$ cat src/rtl/ext_stage.sv
// ext_stage: registered immediate-extension stage between decode and execute.
//
// Widens an IMM_W-bit immediate to DATA_W bits in one of five modes (zero,
// sign, upper, branch offset, one-fill). Opcodes 5-7 produce zero data with
// out_err set. Producer and consumer are decoupled by a valid/ready handshake
// backed by a main register (drives the outputs) and one skid register, so the
// stage sustains one result per cycle and in_ready never depends
// combinationally on out_ready.
//
// Ports:
//   clk        rising-edge clock
//   reset      synchronous, active-high; clears all state
//   flush      synchronous discard of both buffered entries
//   in_valid   producer offers in_op/in_imm this cycle
//   in_ready   stage accepts input this cycle
//   in_op      extension mode (0 zero, 1 sign, 2 upper, 3 branch, 4 one, 5-7 illegal)
//   in_imm     raw immediate
//   out_valid  out_data/out_err hold a result
//   out_ready  consumer takes the result this cycle
//   out_data   extended value
//   out_err    result came from an illegal in_op
module ext_stage #(
    parameter int IMM_W  = 16,
    parameter int DATA_W = 32
) (
    input  logic              clk,
    input  logic              reset,
    input  logic              flush,
    input  logic              in_valid,
    output logic              in_ready,
    input  logic [2:0]        in_op,
    input  logic [IMM_W-1:0]  in_imm,
    output logic              out_valid,
    input  logic              out_ready,
    output logic [DATA_W-1:0] out_data,
    output logic              out_err
);

    localparam int EXT_W = DATA_W - IMM_W;

    typedef enum logic [1:0] {
        EMPTY = 2'd0,   // main invalid
        ONE   = 2'd1,   // main valid, skid invalid
        FULL  = 2'd2    // main and skid valid
    } state_t;

    state_t state_reg, state_next;

    logic [DATA_W-1:0] main_data_reg;
    logic              main_err_reg;
    logic [DATA_W-1:0] skid_data_reg;
    logic              skid_err_reg;

    // ------------------------------------------------------------------
    // Extension datapath (combinational at the input)
    // ------------------------------------------------------------------
    logic [EXT_W-1:0]  sign_fill;
    logic [DATA_W-1:0] sext;
    logic [DATA_W-1:0] ext_data;
    logic              ext_err;

    generate
        for (genvar gi = 0; gi < EXT_W; gi++) begin : g_sign_fill
            assign sign_fill[gi] = in_imm[IMM_W-1];
        end
    endgenerate

    assign sext = {sign_fill, in_imm};

    always_comb begin
        ext_data = '0;
        ext_err  = 1'b0;
        case (in_op)
            3'd0:    ext_data = {{EXT_W{1'b0}}, in_imm};
            3'd1:    ext_data = sext;
            3'd2:    ext_data = {in_imm, {EXT_W{1'b0}}};
            // Branch offset: word offset to byte offset, top two bits fall off.
            3'd3:    ext_data = {sext[DATA_W-3:0], 2'b00};
            3'd4:    ext_data = {{EXT_W{1'b1}}, in_imm};
            default: ext_err  = 1'b1;
        endcase
    end

    // ------------------------------------------------------------------
    // Handshake
    // ------------------------------------------------------------------
    logic xfer_in;
    logic xfer_out;

    // Only registered state and reset feed in_ready, keeping the ready path
    // from the consumer out of the producer's timing.
    assign in_ready  = (state_reg != FULL) & ~reset;
    assign out_valid = (state_reg != EMPTY);
    assign out_data  = main_data_reg;
    assign out_err   = main_err_reg;

    assign xfer_in  = in_valid & in_ready;
    assign xfer_out = out_valid & out_ready;

    // ------------------------------------------------------------------
    // Occupancy FSM: next state and register load enables
    // ------------------------------------------------------------------
    logic load_main_in;
    logic load_main_skid;
    logic load_skid;

    always_comb begin
        state_next     = state_reg;
        load_main_in   = 1'b0;
        load_main_skid = 1'b0;
        load_skid      = 1'b0;
        case (state_reg)
            EMPTY: begin
                if (xfer_in) begin
                    state_next   = ONE;
                    load_main_in = 1'b1;
                end
            end
            ONE: begin
                if (xfer_in && xfer_out) begin
                    load_main_in = 1'b1;
                end else if (xfer_in) begin
                    state_next = FULL;
                    load_skid  = 1'b1;
                end else if (xfer_out) begin
                    state_next = EMPTY;
                end
            end
            FULL: begin
                if (xfer_out) begin
                    state_next     = ONE;
                    load_main_skid = 1'b1;
                end
            end
            default: state_next = EMPTY;
        endcase
        // Flush drops both entries and whatever is offered this cycle.
        if (flush) begin
            state_next     = EMPTY;
            load_main_in   = 1'b0;
            load_main_skid = 1'b0;
            load_skid      = 1'b0;
        end
    end

    always_ff @(posedge clk) begin
        if (reset) begin
            state_reg     <= EMPTY;
            main_data_reg <= '0;
            main_err_reg  <= 1'b0;
            skid_data_reg <= '0;
            skid_err_reg  <= 1'b0;
        end else begin
            state_reg <= state_next;
            if (load_main_in) begin
                main_data_reg <= ext_data;
                main_err_reg  <= ext_err;
            end else if (load_main_skid) begin
                main_data_reg <= skid_data_reg;
                main_err_reg  <= skid_err_reg;
            end
            if (load_skid) begin
                skid_data_reg <= ext_data;
                skid_err_reg  <= ext_err;
            end
        end
    end

endmodule
$ cat config.mk
export PLATFORM = asap7
export DESIGN_NAME = ext_stage
export DESIGN_NICKNAME = d
export VERILOG_FILES = /design/src/rtl/ext_stage.sv
export SDC_FILE = /design/constraint.sdc
export NUM_CORES = 1
export LEC_CHECK = 0
export ABC_AREA = 1
export BUFFER_PORTS_ARGS = -buffer_cell BUFx4_ASAP7_75t_R
export CORE_MARGIN = 1
export CORE_UTILIZATION = 45
export CORNER = TC
export CTS_CLUSTER_SIZE = 25
export DETAILED_ROUTE_END_ITERATION = 10
export GPL_ROUTABILITY_DRIVEN = 0
export HOLD_SLACK_MARGIN = 10.0
export PLACE_DENSITY = 0.78
export SLEW_MARGIN = 20
export SYNTH_ARGS = -nofsm -noshare
export SYNTH_HDL_FRONTEND = slang
export SYNTH_SLANG_ARGS = --single-unit
$ cat constraint.sdc
# times in ps, capacitances in fF
create_clock -name clk -period 260 [get_ports clk]
set_input_delay 52 -clock clk [delete_from_list [all_inputs] [get_ports clk]]
set_output_delay 52 -clock clk [all_outputs]
set_load 1 [all_outputs]
==> results of run 1 <==
## layout by cell type (no fill, tap or decap), types with 11 or more instances in the layout
cell type and n:
INVx1 87, AOI21x1 71, DFFHQNx1 68, BUFx4 65
NAND2x1 54, AND2x2 37, OA21x2 35, OA211x2 17
BUFx3 17, OAI21x1 15, AO22x1 15, BUFx6f 11
## logic make-up (layout without fill, tap and decap cells)
| logic type | after synthesis | after routing | synth area share, % |
|---|---|---|---|
| simple gates | 106 | 106 | 17.8 |
| buf+inv | 119 | 198 | 11.8 |
| compound gates | 157 | 157 | 33.4 |
| flops | 68 | 68 | 36.9 |
## power groups by stage
| stage | registers [mW] | clock network, mW | logic, mW |
|---|---|---|---|
| 2_1_floorplan | 0.331 | 0 | 0.0625 |
| 3_3_place_gp | 0.331 | 0 | 0.0891 |
| 3_5_place_dp | 0.331 | 0 | 0.0898 |
| 4_1_cts | 0.318 | 0.275 | 0.0923 |
| 5_1_grt | 0.318 | 0.284 | 0.102 |
| 6_report | 0.317 | 0.273 | 0.0972 |
## routing by layer
metal	vias to the layer above	routed length [um]	global-route usage, %
M4	54	84	2.31
M6	0	0	0
M2	2056	406	16.9
M7	-	0	0
M1	1580	-	-
M3	200	537	15.9
M5	0	52	4.00
## stage by stage
stage	setup slack [ps]	util, %	setup TNS (ps)	std cells
after floorplan	3.01	-	0	450
after global placement	4.21	52.4	0	576
after global routing	-11.5	56.5	-402	609
after CTS	-0.824	54.9	-0.824	599
final	-2.99	56.5	-27.0	609
after detailed placement	-0.296	52.4	-0.623	576
## area by class of cell
class,count,area (um^2)
clock buffers,13,1.97
flip-flops and latches,68,19.8
inverters,92,4.18
fillers,622,51.0
repair buffers,90,9.83
clock inverters,3,0.248
multi-input cells,263,27.8
well taps,80,2.33
## worst max-delay path: stages (launching register included)
cell	delay, ps
DFFHQNx1	60
BUFx3	26
INVx3	9
AND4x2	40
BUFx6f	21
NAND2x2	19
INVx5	23
OA21x2	27
OA21x2	21
## cells in the mapped netlist (all sizes together)
| cell | n | area share (%) |
|---|---|---|
| OA211 | 17 | 3.7 |
| OAI21 | 15 | 3.3 |
| OR4 | 1 | 0.19 |
| DFFHQN | 68 | 37 |
| INV | 92 | 7.6 |
| NAND2 | 56 | 9.1 |
| OA21 | 35 | 6.6 |
| AND4 | 1 | 0.19 |
| AOI22 | 1 | 0.27 |
| NAND3 | 2 | 0.84 |
| NOR2 | 5 | 0.81 |
| BUF | 27 | 4.2 |
| AND3 | 3 | 0.49 |
| AO21 | 3 | 0.49 |
| AND2 | 38 | 6.2 |
| AOI21 | 71 | 15 |
| AO22 | 15 | 3.7 |
## how the worst max path moves through the flow
stage,slack [ps],endpoint
2_1_floorplan,3,out_data[10]$_SDFFE_PP0P_
3_3_place_gp,4,skid_data_reg[26]$_SDFFE_PP0P_
3_5_place_dp,-0.3,skid_data_reg[20]$_SDFFE_PP0P_
4_1_cts,-0.8,out_data[17]$_SDFFE_PP0P_
5_1_grt,-12,skid_data_reg[17]$_SDFFE_PP0P_
6_report,-3,skid_data_reg[19]$_SDFFE_PP0P_
## repair_timing
item,in CTS,in global routing
setup endpoints to repair,2,68
pin swaps,1,5
setup buffers,7,4
gates cloned,0,6
gates resized for setup,2,29
==> flow_summary.toml, run 1 <==
[placed_design]
dpl_cell_area_um2 = 61.5
dpl.hpwl_um = 769
portBuffers = 58

[job]
cap_violations = 0

[worst_setup_path]
r2r_slack_ps = -3
r2r-start = "state_reg[0]$_SDFFE_PP0P_"
rr_worst_depth = 8
cp_max_fo = 17
reg2reg_to = "skid_data_reg[19]$_SDFFE_PP0P_"
arrival_ps = 314
endpoint_kind = "flip-flop"
start_kind = "flip-flop"
path_class = "flip-flop to flip-flop"
cp-startpoint = "state_reg[0]$_SDFFE_PP0P_"
cp.required_ps = 311

[route]
first_pass_iters = 2
post_drt_wl_per_cell_um = 1.77
antenna_left = 0
viasPerCell = 6.39
drcViolationCount = 0
drt_iter0_markers = 81
vias = 3890
routed_wl_mm = 1.08

[die]
core_um2 = 117
start_util_pct = 45.8
die_h_um = 12.9
die_x_um = 12.9
std_cell_rows = 40
die-area_um2 = 167
pin_count = 59

[global_route]
gr-total-overflow = 0
grt_max_degree = 50
grt_usage_pct = 7.98
grt_pass1_wl_mm = 1.72
grt_pass1_vias = 3706

[timing]
tightest_slew_ps = 103
maxSlewHeadroom_pct = 67.9
whs_ps = 27.4
slew_viol_final = 0
hold_viol = 0
finalWorstSetupSlack_ps = -2.99
max_freq_mhz = 3800
finalSetupViolations = 18
period_needed_ps = 263
rsz0062_at_grt = "yes"
finClkSkew_ps = 3.42
fin_crit_sh_pct = 101

[cells_and_area]
antenna_cells = 0
area_growth_pct = 23.3
stdcell_area_um2 = 66.2
drive_gt1_share_pct = 38.9
nets = 548

[clocking]
cts_tree = "built"
clkTransAtPathRegs_ps = 23
cts_made_buffers = 9
htreeDepth = 3
holdBufCountCts = 0
insertion_delay_ps = 62
cts_num_sinks = 68
clock-root-buffer = "BUFx4"
clk_path_buf_depth = 2

[hold_path]
hold_path_end = "state_reg[0]$_SDFFE_PP0P_"
holdCritStartpoint = "out_ready"
hp-class = "input port to flip-flop"
hold_path_depth = 3

[logic_synthesis]
netlist_instances = 450
postSynthAreaPerCell_um2 = 0.119
netlist_area_um2 = 53.7
postSynthRegisterBits = 68
ys_types = 22
ys_seq_area_share_pct = 36.9
syn_nets = 474
ys_warn_count = 1

[power]
vdd_drop_max_uv = 6520
combPwrFrac_pct = 14.1
clockPowerShare_pct = 39.7
p_sw_mw = 0.176
p_per_area_nw_per_um2 = 10400
power.share.sequential_pct = 46.2
p_int_mw = 0.512
p_leak_nw = 71.5
finalPower_mw = 0.688
switching_share_pct = 25.6

[status]
violations = "setup timing"
status = "finished with violations"
No activity file was read; power rests on OpenSTA's default activity.
==> run 2: changes to the inputs <==
SETUP_SLACK_MARGIN = 40.0   (was unset)
==> flow_summary.toml, run 2 (synthesis results as in run 1) <==
[status]
status = "finished with violations"
violations = "setup timing"

[placed_design]
dpl.hpwl_um = 751
portBuffers = 58
dpl_cell_area_um2 = 61.2
place_inst = 573

[timing]
finalSetupViolations = 3
hold_viol = 0
finalWorstSetupSlack_ps = -0.811
tightest_slew_ps = 147
rsz0062_at_grt = "yes"
max_freq_mhz = 3830
slew_viol_final = 0
period_needed_ps = 261
maxSlewHeadroom_pct = 54.2
fin_crit_sh_pct = 100
finClkSkew_ps = 2.96

[worst_setup_path]
r2r_slack_ps = -0.8
cpMostUsedCell = "NAND2x2"
crit_chain = "INVx2 -> AND4x2 -> NAND2x2 -> BUFx6f -> BUFx12f -> NAND2x2 -> OA211x2"
slowest_delay_ps = 71
path_class = "flip-flop to flip-flop"
cp_max_fo = 6
cp.required_ps = 309
crit_path_top_delay_cell = "DFFHQNx1"
endpoint_kind = "flip-flop"
arrival_ps = 310
start_kind = "flip-flop"

[power]
p_per_area_nw_per_um2 = 9540
finalPower_mw = 0.633
p_leak_nw = 73.2
vdd_drop_max_uv = 4830

[clocking]
clkTransAtPathRegs_ps = 21
holdBufCountCts = 0
cts_made_buffers = 9
insertion_delay_ps = 61
clock-root-buffer = "BUFx4"
clk_path_buf_depth = 2
cts_num_sinks = 68
cts_tree = "built"
htreeDepth = 3

[die]
start_util_pct = 45.8
core_um2 = 117
std_cell_rows = 40
pin_count = 59
die-area_um2 = 167
die_h_um = 12.9
die_x_um = 12.9

[global_route]
grt_max_degree = 36
grt_usage_pct = 8.12
grt_pass1_wl_mm = 1.74
gr-total-overflow = 0
grt_pass1_vias = 3653

[route]
routed_wl_mm = 1.06
drt_iter0_markers = 58
antenna_left = 0
viasPerCell = 6.33
drcViolationCount = 0
post_drt_wl_per_cell_um = 1.76
first_pass_iters = 3
vias = 3814

[cells_and_area]
antenna_cells = 0
stdcell_area_um2 = 66.4
area_growth_pct = 23.6
nets = 542
final_common_cell = "INVx1"
final_util_pct = 56.6
fin_cells = 603
final_cell_mix = "INVx1 (87), AOI21x1 (71), DFFHQNx1 (68)"
drive_gt1_share_pct = 40.7

[hold_path]
hp-class = "input port to flip-flop"

[job]
cap_violations = 0
==> run 2: metrics by stage <==
| step | hold slack (ps) | TNS (ps) | worst slack, ps |
|---|---|---|---|
| floorplan | 64.9 | 0 | 3.01 |
| global placement | 67.3 | 0 | 4.74 |
| detailed placement | 67.4 | 0 | 1.26 |
| CTS | 25.0 | 0 | 4.26 |
| global route | 23.4 | -106 | -6.37 |
| finish | 26.5 | -1.11 | -0.811 |
==> run 2: area by class of cell <==
| cell class | instances | area [um^2] |
|---|---|---|
| fill | 615 | 50.8 |
| multi-input combinational | 263 | 28.5 |
| sequential | 68 | 19.8 |
| timing repair buffer | 82 | 9.59 |
| inverter | 92 | 4.18 |
| tap | 80 | 2.33 |
| clock buffer | 16 | 1.74 |
| timing repair inverter | 2 | 0.204 |
==> run 2: timing repair <==
item                       CTS  global route
cloned                       4             2
pin swaps                   14            14
setup endpoints to repair   68            68
setup buffers                4             4
resized for setup           30            20
==> run 2: final timing paths <==
path                                       start                             end  cells after the start
setup / recovery       state_reg[0]$_SDFFE_PP0P_   skid_data_reg[2]$_SDFFE_PP0P_                      7
hold / removal                         out_ready       state_reg[0]$_SDFFE_PP0P_                      3
setup reg to reg       state_reg[0]$_SDFFE_PP0P_   skid_data_reg[2]$_SDFFE_PP0P_                      7
hold reg to reg   skid_data_reg[31]$_SDFFE_PP0P_  skid_data_reg[31]$_SDFFE_PP0P_                      2
==> run 2: where the power goes <==
part / internal (mW) / switching, mW
Combinational: 0.0391 / 0.0542
Sequential: 0.316 / 0.00208
Clock: 0.116 / 0.106
==> run 2: metal layers <==
layer	track usage [%]	share of wire [%]	wire length, um	vias to the layer above
M7	0	0	0	-
M1	-	-	-	1568
M3	15.6	48	506	184
M2	18.8	41	431	2026
M5	2.66	3.3	35	0
M6	0	0	0	0
M4	2.69	8.5	90	36
==> run 2: critical path, delay by kind of cell (launching register included) <==
kind                   cells  cell delay [ps]
AND/OR/NAND/NOR            3               76
buffers and inverters      3               72
flip-flops                 1               71
AO/OA/AOI/OAI              1               28
==> run 3: changes to the inputs <==
ABC_AREA = unset   (was 1)
PLACE_DENSITY = 0.79   (was 0.78)
==> flow_summary.toml, run 3 <==
[clocking]
cts_num_sinks = 68
clock-root-buffer = "BUFx2"
htreeDepth = 3
cts_tree = "built"
insertion_delay_ps = 63
cts_made_buffers = 9
clkTransAtPathRegs_ps = 37
clk_path_buf_depth = 2

[route]
routed_wl_mm = 1.06
drcViolationCount = 0
viasPerCell = 7.02
post_drt_wl_per_cell_um = 2.01
first_pass_iters = 4
drt_iter0_markers = 115
vias = 3714
antenna_left = 0

[power]
combPwrFrac_pct = 14.2
clockPowerShare_pct = 39.0
p_leak_nw = 63.6
vdd_drop_max_uv = 4250
switching_share_pct = 24.2
p_int_mw = 0.520
power.share.sequential_pct = 46.8
p_per_area_nw_per_um2 = 11400
p_sw_mw = 0.166

[worst_setup_path]
critPathBufInv = 3
path_class = "flip-flop to flip-flop"
slowest_delay_ps = 61
start_kind = "flip-flop"
crit_chain = "BUFx3 -> BUFx6f -> OA211x2 -> AOI21x1 -> OA21x2 -> BUFx6f -> AO221x1"
endpoint_kind = "flip-flop"
crit_path_top_delay_cell = "DFFHQNx1"
crit_family = "compound AO/OA/AOI/OAI gates"
arrival_ps = 312
cp.required_ps = 310
cp_max_fo = 9
cpMostUsedCell = "BUFx6f"

[placed_design]
dpl.hpwl_um = 696
place_inst = 494
place_ws_ps = -2.93
portBuffers = 58

[global_route]
grt_usage_pct = 8.40
grt_use_m4_pct = 2.96
grt_max_degree = 34
grt_util_m2_pct = 18.7
grt_pass1_vias = 3337
grt.busiest_layer = "M2"
grt_pass1_wl_mm = 1.63
gr-total-overflow = 0
m3_usage_pct = 16.8

[cells_and_area]
fin_cells = 529
final_common_cell = "INVx1"
final_cell_mix = "INVx1 (71), DFFHQNx1 (68), BUFx4 (46)"
antenna_cells = 0
nets = 474
area_growth_pct = 25.5
drive_gt1_share_pct = 43.5

[die]
start_util_pct = 46.7
die_x_um = 12.3
die-area_um2 = 152
std_cell_rows = 37
pin_count = 59
die_h_um = 12.3
core_um2 = 102

[logic_synthesis]
yosysTopAreaCellShare_pct = 41.4
ys_seq_area_share_pct = 41.4
postSynthAreaPerCell_um2 = 0.127
netlist_area_um2 = 47.9
synth.most_common_cell = "INVx1"
ys_warn_count = 1
postSynthRegisterBits = 68
ys.flop_type = "DFFHQNx1"
syn_nets = 402
ys_types = 23
ys_async_sr_fraction_pct = 0
synth_top_area_cell = "DFFHQNx1"
synth_area_leaders = "DFFHQNx1 (41%), OA211x2 (8.8%), INVx1 (6.6%)"
netlist_instances = 378
synthTopCellsByCount = "INVx1 (72), DFFHQNx1 (68), NAND2x1 (36), OA211x2 (36), AND2x2 (26)"

[timing]
finClkSkew_ps = 5.56
rsz0062_at_grt = "yes"
finalSetupViolations = 5
slew_viol_final = 0
max_freq_mhz = 3820
period_needed_ps = 262
fin_crit_sh_pct = 101
maxSlewHeadroom_pct = 71.6
hold_viol = 0
finalWorstSetupSlack_ps = -1.85
tightest_slew_ps = 91.0

[job]
cap_violations = 0

[status]
status = "finished with violations"
violations = "setup timing"

[hold_path]
hp-class = "input port to flip-flop"
-- run 3: worst paths after layout --
check	slack [ps]	end	cells past startpoint	start
setup / recovery	-2	out_data[12]$_SDFFE_PP0P_	7	state_reg[0]$_SDFFE_PP0P_
hold / removal	29	state_reg[0]$_SDFFE_PP0P_	3	flush
setup reg to reg	-2	out_data[12]$_SDFFE_PP0P_	7	state_reg[0]$_SDFFE_PP0P_
hold reg to reg	67	out_data[10]$_SDFFE_PP0P_	2	out_data[10]$_SDFFE_PP0P_
-- run 3: what timing repair did --
action                                  in CTS  in global routing
hold buffers                                 0                  0
cloned                                       5                  1
pin swaps                                   13                 11
hold endpoints to repair                     0                  0
setup buffers                                7                  6
gates resized for setup                     19                 19
endpoints found under the setup margin      66                 83
-- run 3: stage by stage --
step | hold slack [ps] | utilization [%] | power, mW | instance area (um^2) | TNS (ps)
2_1_floorplan | 69.4 | - | 0.393 | 48.3 | 0
3_3_place_gp | 68.2 | 53.7 | 0.422 | 55.0 | 0
3_5_place_dp | 67.3 | 53.7 | 0.423 | 55.0 | -23.2
4_1_cts | 25.1 | 57.5 | 0.683 | 59.0 | 0
5_1_grt | 24.2 | 58.6 | 0.700 | 60.1 | -151
6_report | 28.9 | 58.6 | 0.685 | 60.1 | -4.74
-- run 3: layer usage --
layer	wire length, um	share of wire [%]
M7	0	0
M6	0	0
M5	33	3.1
M4	128	12
M3	511	48
M2	388	37
-- run 3: logic make-up after synthesis --
kind of cell           synth area share, %
AOI/OAI and AO/OA                     27.9
and+or+nand+nor                       18.7
buffers and inverters                 11.9
DFF                                   41.4
-- run 3: power by group through the flow --
stage | sequential, mW | clock (mW) | combinational [mW]
after floorplan | 0.334 | 0 | 0.0584
after global placement | 0.335 | 0 | 0.0872
after detailed placement | 0.335 | 0 | 0.0883
after CTS | 0.321 | 0.268 | 0.0942
after global routing | 0.321 | 0.278 | 0.102
final | 0.321 | 0.267 | 0.0975
-- run 3: tightest hold or removal path: stages --
cell	delay, ps
BUFx4	21
NOR2x1	15
AND2x2	24
-- run 3: cell type report --
cell class,instances,area (um^2)
Tap cell,74,2.16
Clock inverter,2,0.190
Multi-Input combinational cell,208,22.7
Inverter,72,3.16
Clock buffer,14,2.01
Timing Repair Buffer,91,10.0
Sequential cell,68,19.8
Fill cell,506,42.4
